==> src/rtl/mips_pkg.sv <==
// rtl/mips_pkg.sv - shared constants and helpers for the MIPS memory-stage controllers
`timescale 1ns/1ps
package mips_pkg;

    localparam logic [1:0] ST_IDLE = 2'd0;
    localparam logic [1:0] ST_LO   = 2'd1;
    localparam logic [1:0] ST_HI   = 2'd2;
    localparam logic [1:0] ST_DONE = 2'd3;

    localparam logic [31:0] DEFAULT_ADDR_BASE = 32'd1024;
    localparam int WORD_BITS  = 32;
    localparam int HALF_BITS  = 16;
    localparam int WORD_BYTES = 4;

    // Word index relative to the SRAM window; the low two byte-address bits drop out.
    function automatic logic [31:0] word_offset(input logic [31:0] byte_addr,
                                                input logic [31:0] base);
        return (byte_addr - base) >> 2;
    endfunction

endpackage

==> src/rtl/sram_wait_cnt.sv <==
// rtl/sram_wait_cnt.sv - wait-state counter with load-zero, increment and terminal flag
`timescale 1ns/1ps
module sram_wait_cnt #(
    parameter int unsigned MAX_VAL = 1,
    parameter int unsigned CW      = 1
) (
    input  logic          clk,
    input  logic          rst,
    input  logic          clr,
    input  logic          inc,
    output logic [CW-1:0] cnt_d,
    output logic          term
);

    localparam logic [CW-1:0] MAX_C = CW'(MAX_VAL);

    logic [CW-1:0] cnt_q;

    always_comb begin
        cnt_d = cnt_q;
        if (clr) begin
            cnt_d = '0;
        end else if (inc) begin
            cnt_d = cnt_q + CW'(1);
        end
    end

    always_ff @(posedge clk) begin
        if (rst) begin
            cnt_q <= '0;
        end else begin
            cnt_q <= cnt_d;
        end
    end

    assign term = (cnt_q == MAX_C);

endmodule

==> src/rtl/sram_mem_ctrl.sv <==
// rtl/sram_mem_ctrl.sv - splits MEM-stage word loads/stores into two 16-bit SRAM accesses
`timescale 1ns/1ps
module sram_mem_ctrl
    import mips_pkg::*;
#(
    parameter int unsigned WAIT_CYCLES = 1,
    parameter logic [31:0] ADDR_BASE   = DEFAULT_ADDR_BASE,
    parameter int unsigned SRAM_AW     = 18
) (
    input  logic               clk,
    input  logic               rst,
    input  logic               MEM_R_En,
    input  logic               MEM_W_En,
    input  logic [31:0]        ALU_result,
    input  logic [31:0]        ST_val,
    output logic [31:0]        read_data,
    output logic               ready,
    output logic [SRAM_AW-1:0] SRAM_ADDR,
    output logic [15:0]        SRAM_DQ_o,
    output logic               SRAM_DQ_oe,
    input  logic [15:0]        SRAM_DQ_i,
    output logic               SRAM_WE_N
);

    localparam int            CW     = (WAIT_CYCLES < 1) ? 1 : $clog2(WAIT_CYCLES + 1);
    localparam int            WW     = SRAM_AW - 1;
    localparam logic [CW-1:0] WAIT_C = CW'(WAIT_CYCLES);

    logic [1:0]         state_q, state_d;
    logic               op_store_q, op_store_d;
    logic [WW-1:0]      word_q, word_d;
    logic [31:0]        st_val_q, st_val_d;
    logic [15:0]        lo_buf_q, lo_buf_d;
    logic [31:0]        read_data_q, read_data_d;
    logic [SRAM_AW-1:0] addr_q, addr_d;
    logic [15:0]        dq_o_q, dq_o_d;
    logic               oe_q, oe_d;
    logic               we_n_q, we_n_d;

    logic               req;
    logic               in_half;
    logic               cnt_clr;
    logic [CW-1:0]      cnt_d;
    logic               cnt_term;
    logic [WW-1:0]      word_in;
    logic               cur_store;
    logic [WW-1:0]      cur_word;
    logic [31:0]        cur_st;
    logic               active_d;
    logic               hi_d;

    assign req     = MEM_R_En | MEM_W_En;
    assign in_half = (state_q == ST_LO) || (state_q == ST_HI);
    assign word_in = WW'(word_offset(ALU_result, ADDR_BASE));

    always_comb begin
        state_d = state_q;
        case (state_q)
            ST_IDLE: if (req) state_d = ST_LO;
            ST_LO:   if (cnt_term) state_d = ST_HI;
            ST_HI:   if (cnt_term) state_d = ST_DONE;
            ST_DONE: state_d = ST_IDLE;
            default: state_d = ST_IDLE;
        endcase
    end

    assign cnt_clr = (state_d != state_q) || !in_half;

    sram_wait_cnt #(
        .MAX_VAL (WAIT_CYCLES),
        .CW      (CW)
    ) u_wait_cnt (
        .clk   (clk),
        .rst   (rst),
        .clr   (cnt_clr),
        .inc   (in_half),
        .cnt_d (cnt_d),
        .term  (cnt_term)
    );

    // Operation is captured at launch so a flushed request still finishes cleanly.
    always_comb begin
        op_store_d = op_store_q;
        word_d     = word_q;
        st_val_d   = st_val_q;
        if (state_q == ST_IDLE && req) begin
            op_store_d = MEM_W_En;
            word_d     = word_in;
            st_val_d   = ST_val;
        end
    end

    assign cur_store = (state_q == ST_IDLE) ? MEM_W_En : op_store_q;
    assign cur_word  = (state_q == ST_IDLE) ? word_in  : word_q;
    assign cur_st    = (state_q == ST_IDLE) ? ST_val   : st_val_q;
    assign active_d  = (state_d == ST_LO) || (state_d == ST_HI);
    assign hi_d      = (state_d == ST_HI);

    // Bus outputs are registered from next-state so they are valid for the whole half.
    always_comb begin
        addr_d = addr_q;
        dq_o_d = dq_o_q;
        oe_d   = 1'b0;
        we_n_d = 1'b1;
        if (active_d) begin
            addr_d = {cur_word, hi_d};
            if (cur_store) begin
                oe_d   = 1'b1;
                dq_o_d = hi_d ? cur_st[31:16] : cur_st[15:0];
                we_n_d = (cnt_d == WAIT_C);
            end
        end
    end

    // The low half is staged so read_data only changes when the whole word is in.
    always_comb begin
        lo_buf_d    = lo_buf_q;
        read_data_d = read_data_q;
        if (cnt_term && !op_store_q) begin
            if (state_q == ST_LO) begin
                lo_buf_d = SRAM_DQ_i;
            end else if (state_q == ST_HI) begin
                read_data_d = {SRAM_DQ_i, lo_buf_q};
            end
        end
    end

    always_ff @(posedge clk) begin
        if (rst) begin
            state_q     <= ST_IDLE;
            op_store_q  <= 1'b0;
            word_q      <= '0;
            st_val_q    <= '0;
            lo_buf_q    <= '0;
            read_data_q <= '0;
            addr_q      <= '0;
            dq_o_q      <= '0;
            oe_q        <= 1'b0;
            we_n_q      <= 1'b1;
        end else begin
            state_q     <= state_d;
            op_store_q  <= op_store_d;
            word_q      <= word_d;
            st_val_q    <= st_val_d;
            lo_buf_q    <= lo_buf_d;
            read_data_q <= read_data_d;
            addr_q      <= addr_d;
            dq_o_q      <= dq_o_d;
            oe_q        <= oe_d;
            we_n_q      <= we_n_d;
        end
    end

    assign ready      = !req || (state_q == ST_DONE);
    assign read_data  = read_data_q;
    assign SRAM_ADDR  = addr_q;
    assign SRAM_DQ_o  = dq_o_q;
    assign SRAM_DQ_oe = oe_q;
    assign SRAM_WE_N  = we_n_q;

endmodule
==> config.mk <==
export PLATFORM = asap7
export DESIGN_NAME = sram_mem_ctrl
export DESIGN_NICKNAME = d
export VERILOG_FILES = /design/src/rtl/mips_pkg.sv /design/src/rtl/sram_wait_cnt.sv /design/src/rtl/sram_mem_ctrl.sv
export SDC_FILE = /design/constraint.sdc
export NUM_CORES = 1
export LEC_CHECK = 0
export ABC_AREA = 1
export BUFFER_PORTS_ARGS = -buffer_cell BUFx4_ASAP7_75t_R
export CORE_ASPECT_RATIO = 1.2
export CORE_MARGIN = 3
export CORE_UTILIZATION = 56
export CORNER = BC
export CTS_BUF_LIST = BUFx16f_ASAP7_75t_R
export DETAILED_ROUTE_END_ITERATION = 12
export GPL_TIMING_DRIVEN = 0
export PLACE_DENSITY = 0.92
export RECOVER_POWER = 50
export SLEW_MARGIN = 10
export SYNTH_ARGS = -nofsm -noshare
export SYNTH_HDL_FRONTEND = slang
export SYNTH_SLANG_ARGS = --single-unit
==> constraint.sdc <==
# times in ps, capacitances in fF
create_clock -name clk -period 300 [get_ports clk]
set_input_delay 60 -clock clk [delete_from_list [all_inputs] [get_ports clk]]
set_output_delay 60 -clock clk [all_outputs]
set_load 5 [all_outputs]
==> results.md, run 1 <==
- Post-synthesis register bit count: around 140
- Cell Pwr Density: between 15000 and 20000 nW/um^2
- Worst-path clk slew: 11 ps
- Post-route worst setup slack: 42.4 ps
- Most frequent cells in the layout: 147 x NAND2x1, 137 x DFFHQNx1, 136 x BUFx4
- Antenna fix cells: 0
- Total Wirelength: 2330 um
- Count of non-filler cells in the finished layout: 1088
- Clock latency at the later pin of the worst-skew pair: roughly 56 ps
- Core Area: ~170 um^2
- Syn nets: approximately 900
- Reg2reg start: state_q[1]
- Post-CTS resize count: 0
- Main synth FF type: DFFHQNx1
- Seq/Total Area, Yosys: 40.3%
- Outcome: finished clean
- Max incr delay on CP: between 50 and 60 ps
- Root Driver: BUFx16f
- Crit path cell chain: BUFx2, NAND2x1, NOR2x1, OAI21x1, AOI21x1, BUFx6f, OAI21x1, NOR2x1
- Static leakage: ~80 nW
- Fin Setup TNS: 0 ps
- Skew final: about 16 ps
- Via count: approximately 7200
- Reg2reg setup slack: around 42 ps
- RR Endpoint: SRAM_DQ_o[9]
- Final hold vios: 0
- Worst vdd ir: 0.00596 V
- YS warnings: 1
- Post-synth ARST share: 0%
- Vias per cell: ~6.6
- Max-cap violation count: 0
- Cells after Synth: 814
- Io pins: around 150
- Depth of the most critical reg-to-reg path: 8
- Synth unique cells: 24
- CTS HTree Levels: 4
- Most common cell after layout, fill and taps aside: NAND2x1
- CP Data Required Time: 341 ps
- Hold path cells: 2
- Detailed-route DRC error count: 0
- Vias in the first global route: about 6800
- Die X-Extent: 18.1 um
- Die area: 373 um^2
- Syn avg cell area: ~0.12 um^2
- CTS Buf Count: 17
- Post-Place Cells: 1056
- RSZ-0062 raised after global routing: false
- Final min period: 258 ps
- Critical path type: reg2reg
- Setup-failing EPs final: 0
- Pins Over Slew Limit: 0
- Hold Path End: word_q[2]
- PortBufs: 136
- Slew HR: between 70 and 80%
- Initial drt markers: roughly 160
- Post-CTS Hold Buffers: 0
- GPL Wtd Cong: roughly 0.54
- CP max stage cell: DFFHQNx1
- TritonCTS clock tree: done
- Final ANT Viol Nets: 0
- Height of the die: 20.6 um
- Total congestion overflow: 0
- Worst Hold Class: in2reg
- Worst-path fanout max: 10
- Worst setup SP type: register
- Half-perimeter wire length after placement: approximately 1800 um
- Avg WL per Cell: approximately 2.1 um
- Hold Crit Start: ALU_result[4]
- First-pass GRT wire length: roughly 3600 um
- CTS sink count: between 100 and 150
- Drt pass-1 iters: 4
- Fillcell total: 831
- Worst Max-Slew Pin Slew: approximately 75 ps
- Share of cells above drive strength 1: between 30 and 40%
- # nets final: 1053
- Post-CTS Setup Bufs: 0
- Row cnt: 53
- Clock tree buffer depth: 2
- WP data arrival: roughly 300 ps
- Post-Syn Area: slightly below 100 um^2
- Share of the clock period used by the worst path after layout: a little under nine tenths
- Area grow syn2layout: 24.5%
- Pre-CTS setup slack: roughly 38 ps
- Starting Density: between 50% and 60%
- CP endpoint kind: register
- Global-route usage over all layers: 7.53%
- Fmax: slightly below 4000 MHz
- Largest net degree at the start of global routing: 17
## synthesized netlist by cell type (2+ instances only)
cell      instances  area share [%]
INVx2             2            0.12
BUFx6f            3            0.44
DFFHQNx1        137              40
OR4x1            17             1.8
NAND3x1           2            0.32
BUFx2            48             3.5
XOR2x2            5            0.81
NAND2x2           3            0.44
NOR2x1           64             5.6
AOI21x1          27             3.2
AO21x1           37             3.3
OA21x2           46             4.7
AND2x2            4            0.35
OA211x2          67             7.9
INVx1           122             5.4
NAND2x1         146              13
AND3x1           28             2.5
OAI21x1          47             5.5
BUFx3             4            0.35
## critical path, delay by kind of cell, from the launching register on
family          cells  cell delay [ps]
compound gates      3               85
buf+inv             2               60
flops               1               51
simple gates        3               54
## through the flow
stage	area, um^2	util, %	hold slack (ps)	total power [mW]
2_1_floorplan	99.1	-	36.5	1.30
3_3_place_gp	116	67.1	37.4	1.44
3_5_place_dp	116	67.1	37.5	1.44
4_1_cts	124	71.4	29.4	2.41
5_1_grt	123	71.3	23.5	2.46
6_report	123	71.3	23.1	2.41
## final cells by class
cell class	count	area (um^2)	share of cell area, %
repair buffers	136	13.9	11.2
clock inverters	11	0.700	0.567
plain buffers	56	4.34	3.52
inverters	125	5.53	4.48
well taps	106	3.09	2.51
flip-flops and latches	137	39.9	32.4
clock buffers	21	6.74	5.46
multi-input cells	496	49.2	39.8
## registers in the layout, indices dropped and copies added (netlist names), 2 cells and up
signal and count:
state_q 2, st_val_q 32, SRAM_DQ_o 16, read_data 32, SRAM_ADDR 18, lo_buf_q 16, word_q 17
## how the worst max path moves through the flow
stage	cells past startpoint	start	end	slack, ps
after global placement	8	MEM_W_En	SRAM_DQ_o[8]	38
after detailed placement	8	MEM_W_En	SRAM_DQ_o[8]	38
after floorplan	8	state_q[1]	SRAM_DQ_o[12]	76
after CTS	8	state_q[1]	SRAM_DQ_o[9]	64
after global routing	8	state_q[1]	SRAM_DQ_o[6]	33
final	8	state_q[1]	SRAM_DQ_o[9]	42
## cell families after synthesis
| family | Yosys count | synth area share (%) |
|---|---|---|
| flip-flops | 137 | 40.3 |
| AND/OR/NAND/NOR | 267 | 24.3 |
| XOR/XNOR | 5 | 0.809 |
| buffers and inverters | 181 | 10.0 |
| AO/OA/AOI/OAI | 224 | 24.6 |
## routing by layer
layer  GRT usage, %  vias up  wire length [um]
M7                0        -                 0
M4             4.41      104               311
M6                0        0                 0
M1                -     2938                 -
M3             14.1      426              1060
M5             3.90        6               170
M2             14.7     3739               784
## power by group
part,switching (mW),internal [mW]
Combinational,0.344,0.253
Clock,0.329,0.655
Sequential,0.0309,0.798
Note: power is estimated with default switching activity, not from simulation.
==> inputs of run 2 (changes only) <==
--- a/config.mk
+++ b/config.mk
@@ -14,7 +14,7 @@
 export CTS_BUF_LIST = BUFx16f_ASAP7_75t_R
 export DETAILED_ROUTE_END_ITERATION = 12
 export GPL_TIMING_DRIVEN = 0
-export PLACE_DENSITY = 0.92
+export PLACE_DENSITY_LB_ADDON = 0.2
 export RECOVER_POWER = 50
 export SLEW_MARGIN = 10
 export SYNTH_ARGS = -nofsm -noshare
==> run 2 against run 1 <==
Clock skew fell by 9.5 ps; power grew 1.9%; final area increased by 0.32%; utilization increased by 0.23 points; first-iteration DRC count decreased by 17%; maximum frequency shrank 1.4%; register-to-register slack got worse by 4 ps; critical endpoint is now SRAM_DQ_o[6]; largest cell class unchanged; largest power group unchanged.
==> results.md, run 2 (same netlist as run 1, synthesis figures left out) <==
- Critical path type: reg2reg
- Initial drt markers: 134 (-17%)
- CP max stage cell: DFFHQNx1
- Clock latency at the later pin of the worst-skew pair: 48 ps (-8 ps)
- CTS sink count: 137 (unchanged)
- RR Endpoint: SRAM_DQ_o[6]
- Fillcell total: 943 (+13%)
- Skew final: 6.99 ps (-9.50 ps)
- CTS Buf Count: 17 (unchanged)
- Total Wirelength: 2300 um (-1.2%)
- Final Instance Area: 124 um^2 (+0.32%)
- Worst-path fanout max: 10 (unchanged)
- Outcome: finished clean
- Crit path cell chain: BUFx2, NAND2x1, NOR2x1, OAI21x1, AOI21x1, BUFx6f, OAI21x1, NOR2x1
- Max-cap violation count: 0 (unchanged)
- CTS HTree Levels: 4 (unchanged)
- Hold path cells: 2 (unchanged)
- Worst setup SP type: register
- Half-perimeter wire length after placement: 1850 um (+1.0%)
- Share of the clock period used by the worst path after layout: 87.1% (+1.2 points)
- Root Driver: BUFx16f
- Max incr delay on CP: 52 ps (about the same)
- RSZ-0062 raised after global routing: false
- First-pass GRT wire length: 3580 um (+0.17%)
- Largest net degree at the start of global routing: 17 (unchanged)
- Post-Place Cells: 1056 (unchanged)
- Most common cell after layout, fill and taps aside: NAND2x1
- GPL Wtd Cong: 0.576 (+6.2%)
- Total power: 2.46 mW (+1.9%)
- Final ANT Viol Nets: 0 (unchanged)
- Slew HR: 75.9% (-0.66 points)
- Area grow syn2layout: 24.9%
- Clock tree buffer depth: 2 (unchanged)
- Post-DP Area: 116 um^2 (unchanged)
- Worst Hold Class: in2reg
- Antenna fix cells: 0 (unchanged)
- Hold Path End: word_q[6]
- Worst path bufs/invs: 2 (unchanged)
- Reg2reg start: state_q[1]
- Post-CTS resize count: 0 (unchanged)
- Pins Over Slew Limit: 0 (unchanged)
- Cell Pwr Density: 19800 nW/um^2 (+1.6%)
- Height of the die: 20.6 um (unchanged)
- Hold Crit Start: ALU_result[8]
- # nets final: 1053 (unchanged)
- Setup-failing EPs final: 0 (unchanged)
- TritonCTS clock tree: done
- Post-CTS Hold Buffers: 0 (unchanged)
- Post-Route Utilization: 71.5% (+0.23 points)
- WP data arrival: 301 ps (+3 ps)
- Row cnt: 53 (unchanged)
- Die area: 373 um^2 (unchanged)
- Share of cells above drive strength 1: 35.7% (unchanged)
- Count of non-filler cells in the finished layout: 1088 (unchanged)
- Detailed-route DRC error count: 0 (unchanged)
- Depth of the most critical reg-to-reg path: 8 (unchanged)
- Post-CTS Setup Bufs: 0 (unchanged)
- Static leakage: 80.5 nW (+0.54%)
- Avg WL per Cell: 2.12 um (-1.2%)
- Die X-Extent: 18.1 um (unchanged)
- Total congestion overflow: 0 (unchanged)
- PortBufs: 136 (unchanged)
- Worst vdd ir: 0.00682 V (+14%)
- Worst-path clk slew: 10 ps (about the same)
- Reg2reg setup slack: 39 ps (-4 ps)
- Vias per cell: 6.57 (-0.92%)
- Core Area: 173 um^2 (unchanged)
- Fmax: 3830 MHz (-1.4%)
- CP Data Required Time: 340 ps (about the same)
- CP endpoint kind: register
- Starting Density: 57.3% (unchanged)
- Final min period: 261 ps (+3.66 ps)
- Via count: 7147 (-0.92%)
- Most frequent cells in the layout: 147 x NAND2x1, 137 x DFFHQNx1, 136 x BUFx4
- Crit path max-delay family: compound AO/OA/AOI/OAI gates
- Fin Setup TNS: 0 ps (unchanged)
- Io pins: 153 (unchanged)
- CP Depth: 8 (unchanged)
- Worst Max-Slew Pin Slew: 77.2 ps (+2.11 ps)
- Final hold vios: 0 (unchanged)
- Global-route usage over all layers: 7.50% (-0.028 points)
- Drt pass-1 iters: 4 (unchanged)
- Vias in the first global route: 6761 (-0.75%)
==> run 2: cell count changes in the layout (fill, tap and decap cells not counted) <==
cell     before  now
BUFx3         3    4
BUFx6f        3    2
BUFx16f      21   22
INVx3         5    3
INVx5         0    5
INVx2         6    2
==> run 2: worst max-delay path by stage <==
stage | start | end | slack (ps)
after global routing | state_q[1] | SRAM_DQ_o[9] | 30
after floorplan | state_q[1] | SRAM_DQ_o[12] | 76
after detailed placement | MEM_W_En | SRAM_DQ_o[9] | 33
after CTS | state_q[1] | SRAM_DQ_o[9] | 53
final | state_q[1] | SRAM_DQ_o[6] | 39
after global placement | MEM_W_En | SRAM_DQ_o[8] | 34
==> run 2: power breakdown <==
group          switching, mW  internal, mW  total [mW]
sequential            0.0302         0.798       0.828
clock                  0.347         0.684        1.03
combinational          0.343         0.252       0.595
==> run 2: per-stage QoR <==
step | hold WS (ps) | setup slack (ps)
after floorplan | 36.5 | 76.2
after global placement | 37.8 | 33.7
after detailed placement | 37.8 | 32.8
after CTS | 31.8 | 53.1
after global routing | 29.9 | 29.8
final | 31.9 | 38.7
==> run 2: area by class of cell <==
cell class,count,area [um^2],share of cell area (%)
clock inverter,10,0.831,0.671
buffer,56,4.29,3.46
timing repair buffer,136,13.9,11.2
inverter,125,5.53,4.46
tap,106,3.09,2.50
clock buffer,22,7.06,5.70
multi-input combinational,496,49.2,39.7
sequential,137,39.9,32.3
==> run 2: worst register-to-register path: stages (launching register included) <==
cell      delay (ps)
DFFHQNx1          52
BUFx2             33
NAND2x1           28
NOR2x1            16
OAI21x1           34
AOI21x1           38
BUFx6f            30
OAI21x1           14
NOR2x1             8
==> run 2: per-layer routing <==
metal | global-route usage [%] | routed length, um
M2 | 14.7 | 800
M4 | 4.07 | 273
M6 | 0 | 0
M5 | 3.56 | 166
M3 | 14.5 | 1060
M7 | 0 | 0
==> inputs of run 3 (changes only) <==
--- a/config.mk
+++ b/config.mk
@@ -13,7 +13,7 @@
 export CORNER = BC
 export CTS_BUF_LIST = BUFx16f_ASAP7_75t_R
 export DETAILED_ROUTE_END_ITERATION = 12
-export GPL_TIMING_DRIVEN = 0
+export GPL_TIMING_DRIVEN = 1
 export PLACE_DENSITY_LB_ADDON = 0.2
 export RECOVER_POWER = 50
 export SLEW_MARGIN = 10
==> constraint.sdc (replaced) <==
# times in ps, capacitances in fF
create_clock -name clk -period 300 [get_ports clk]
set_input_delay 30 -clock clk [delete_from_list [all_inputs] [get_ports clk]]
set_output_delay 30 -clock clk [all_outputs]
set_load 5 [all_outputs]
==> run 3 against run 2 <==
Setup slack worse by 14 ps; maximum frequency is 5.1% lower; register-to-register slack worse by 14 ps; wire length is 2.7% lower; global-route usage is 0.27 points lower; sequential share of layout area is 1.1 points higher; final cell count is 3.6% lower; largest cell class unchanged; clock-buffer cell count is 5 lower; largest power group unchanged; clock skew is 3.5 ps lower; utilization is 2.3 points lower; hold slack worse by 27 ps.
==> results.md, run 3 (same netlist as run 1, synthesis figures left out) <==
- Post-CTS Setup Bufs: 0 (unchanged)
- Largest net degree at the start of global routing: 65 (+48)
- Worst Hold Class: in2reg
- TritonCTS clock tree: done
- Area grow syn2layout: 20.9%
- Post-DP Area: 114 um^2 (-2.2%)
- M3 routed wirelength: 1040 um (-2.6%)
- Worst vdd ir: 0.00667 V (-2.2%)
- Worst path bufs/invs: 1 (-1)
- Slew HR: 33.2% (-43 points)
- Detailed-route DRC error count: 0 (unchanged)
- Starting Density: 57.3% (unchanged)
- CP Data Required Time: 333 ps (-7 ps)
- Final Instance Area: 120 um^2 (-3.2%)
- Height of the die: 20.6 um (unchanged)
- WP data arrival: 308 ps (+7 ps)
- Depth of the most critical reg-to-reg path: 7 (-1)
- Worst-path clk slew: 10 ps (about the same)
- Drt pass-1 iters: 3 (-1)
- Clock tree buffer depth: 2 (unchanged)
- Core Area: 173 um^2 (unchanged)
- Final hold vios: 0 (unchanged)
- Total power: 2.28 mW (-7.1%)
- Post-CTS Hold Buffers: 0 (unchanged)
- CP max stage cell: DFFHQNx1
- CP Depth: 7 (-1)
- Max-cap violation count: 0 (unchanged)
- CTS Buf Count: 17 (unchanged)
- Via count: 7012 (-1.9%)
- M4 routed WL: 252 um (-7.7%)
- Post-route worst setup slack: 24.6 ps (-14.1 ps)
- Vias in the first global route: 6720 (-0.61%)
- Pre-CTS setup slack: 40.6 ps (+7.80 ps)
- Worst Max-Slew Pin Slew: 214 ps (+137 ps)
- Post-CTS resize count: 0 (unchanged)
- CP endpoint kind: register
- Most frequent cells in the layout: 146 x NAND2x1, 137 x DFFHQNx1, 137 x BUFx4
- PortBufs: 137 (+0.74%)
- Skew final: 3.49 ps (-3.50 ps)
- Fin Setup TNS: 0 ps (unchanged)
- Pins Over Slew Limit: 0 (unchanged)
- Crit path max-delay family: simple AND/OR/NAND/NOR gates
- Total Wirelength: 2240 um (-2.7%)
- Static leakage: 77.1 nW (-4.2%)
- Vias per cell: 6.68 (+1.8%)
- Outcome: finished clean
- Global-route usage over all layers: 7.22% (-0.27 points)
- Die X-Extent: 18.1 um (unchanged)
- CTS HTree Levels: 4 (unchanged)
- Row cnt: 53 (unchanged)
- Worst setup SP type: register
- Setup-failing EPs final: 0 (unchanged)
- Half-perimeter wire length after placement: 1690 um (-8.4%)
- Fmax: 3630 MHz (-5.1%)
- Hold path cells: 2 (unchanged)
- # nets final: 1015 (-3.6%)
- Initial drt markers: 167 (+25%)
- RSZ-0062 raised after global routing: false
- Root Driver: BUFx16f
- CTS sink count: 137 (unchanged)
- Share of cells above drive strength 1: 33.4% (-2.3 points)
- Clock latency at the later pin of the worst-skew pair: 46 ps (-2 ps)
- Final ANT Viol Nets: 0 (unchanged)
- DRT M2 WL: 798 um (-0.25%)
- Final min period: 275 ps (+14.1 ps)
- First-pass GRT wire length: 3490 um (-2.5%)
- Crit path cell chain: AND2x2, NAND2x2, NAND2x1, XOR2x2, INVx4, NOR2x1, AOI21x1
- Most common cell after layout, fill and taps aside: NAND2x1
- Die area: 373 um^2 (unchanged)
- Total congestion overflow: 0 (unchanged)
- Cell Pwr Density: 19000 nW/um^2 (-4.0%)
- Avg WL per Cell: 2.14 um (+0.88%)
- Share of the clock period used by the worst path after layout: 91.8% (+4.7 points)
- Io pins: 153 (unchanged)
- Antenna fix cells: 0 (unchanged)
- GPL Wtd Cong: 0.549 (-4.7%)
- Max incr delay on CP: 67 ps (+16 ps)
- Critical path type: reg2reg
- Worst-path fanout max: 16 (+6)
[run 3: through the flow]
stage / hold slack [ps] / std cells / utilization (%)
6_report: 4.76 / 1049 / 69.2
5_1_grt: 2.17 / 1049 / 69.2
4_1_cts: 1.96 / 1049 / 69.4
3_5_place_dp: 37.9 / 1018 / 65.6
3_3_place_gp: 37.3 / 1018 / 65.6
2_1_floorplan: 35.6 / 814 / -
[run 3: worst paths after layout]
kind,startpoint,to,slack (ps)
max reg2reg,state_q[1],SRAM_ADDR[16],25
max,state_q[1],SRAM_ADDR[16],25
min,ALU_result[2],word_q[0],5
min reg2reg,word_q[8],word_q[8],38
[run 3: cell type report]
class                           instances  area (um^2)
Fill cell                             905         53.2
Timing Repair Buffer                  154         15.6
Multi-Input combinational cell        496         49.2
Clock inverter                         14         1.05
Sequential cell                       137         39.9
Inverter                              125         5.54
Clock buffer                           17         5.45
Tap cell                              106         3.09
[run 3: layer usage]
metal,track usage [%],share of wire [%]
M7,0,0
M6,0,0
M5,3.49,6.9
M4,3.94,11
M3,13.7,46
M2,14.3,36
[run 3: worst reg2reg max path: stages, from the launching register on]
cell and delay (ps):
DFFHQNx1 67, AND2x2 48, NAND2x2 17, NAND2x1 22
XOR2x2 48, INVx4 34, NOR2x1 16, AOI21x1 11
[run 3: power breakdown]
part | total (mW) | switching [mW] | internal [mW] | leakage (nW)
sequential | 0.832 | 0.0332 | 0.799 | 22.2
combinational | 0.579 | 0.336 | 0.243 | 48.7
clock | 0.871 | 0.332 | 0.539 | 6.26
total | 2.28 | 0.701 | 1.58 | 77.1
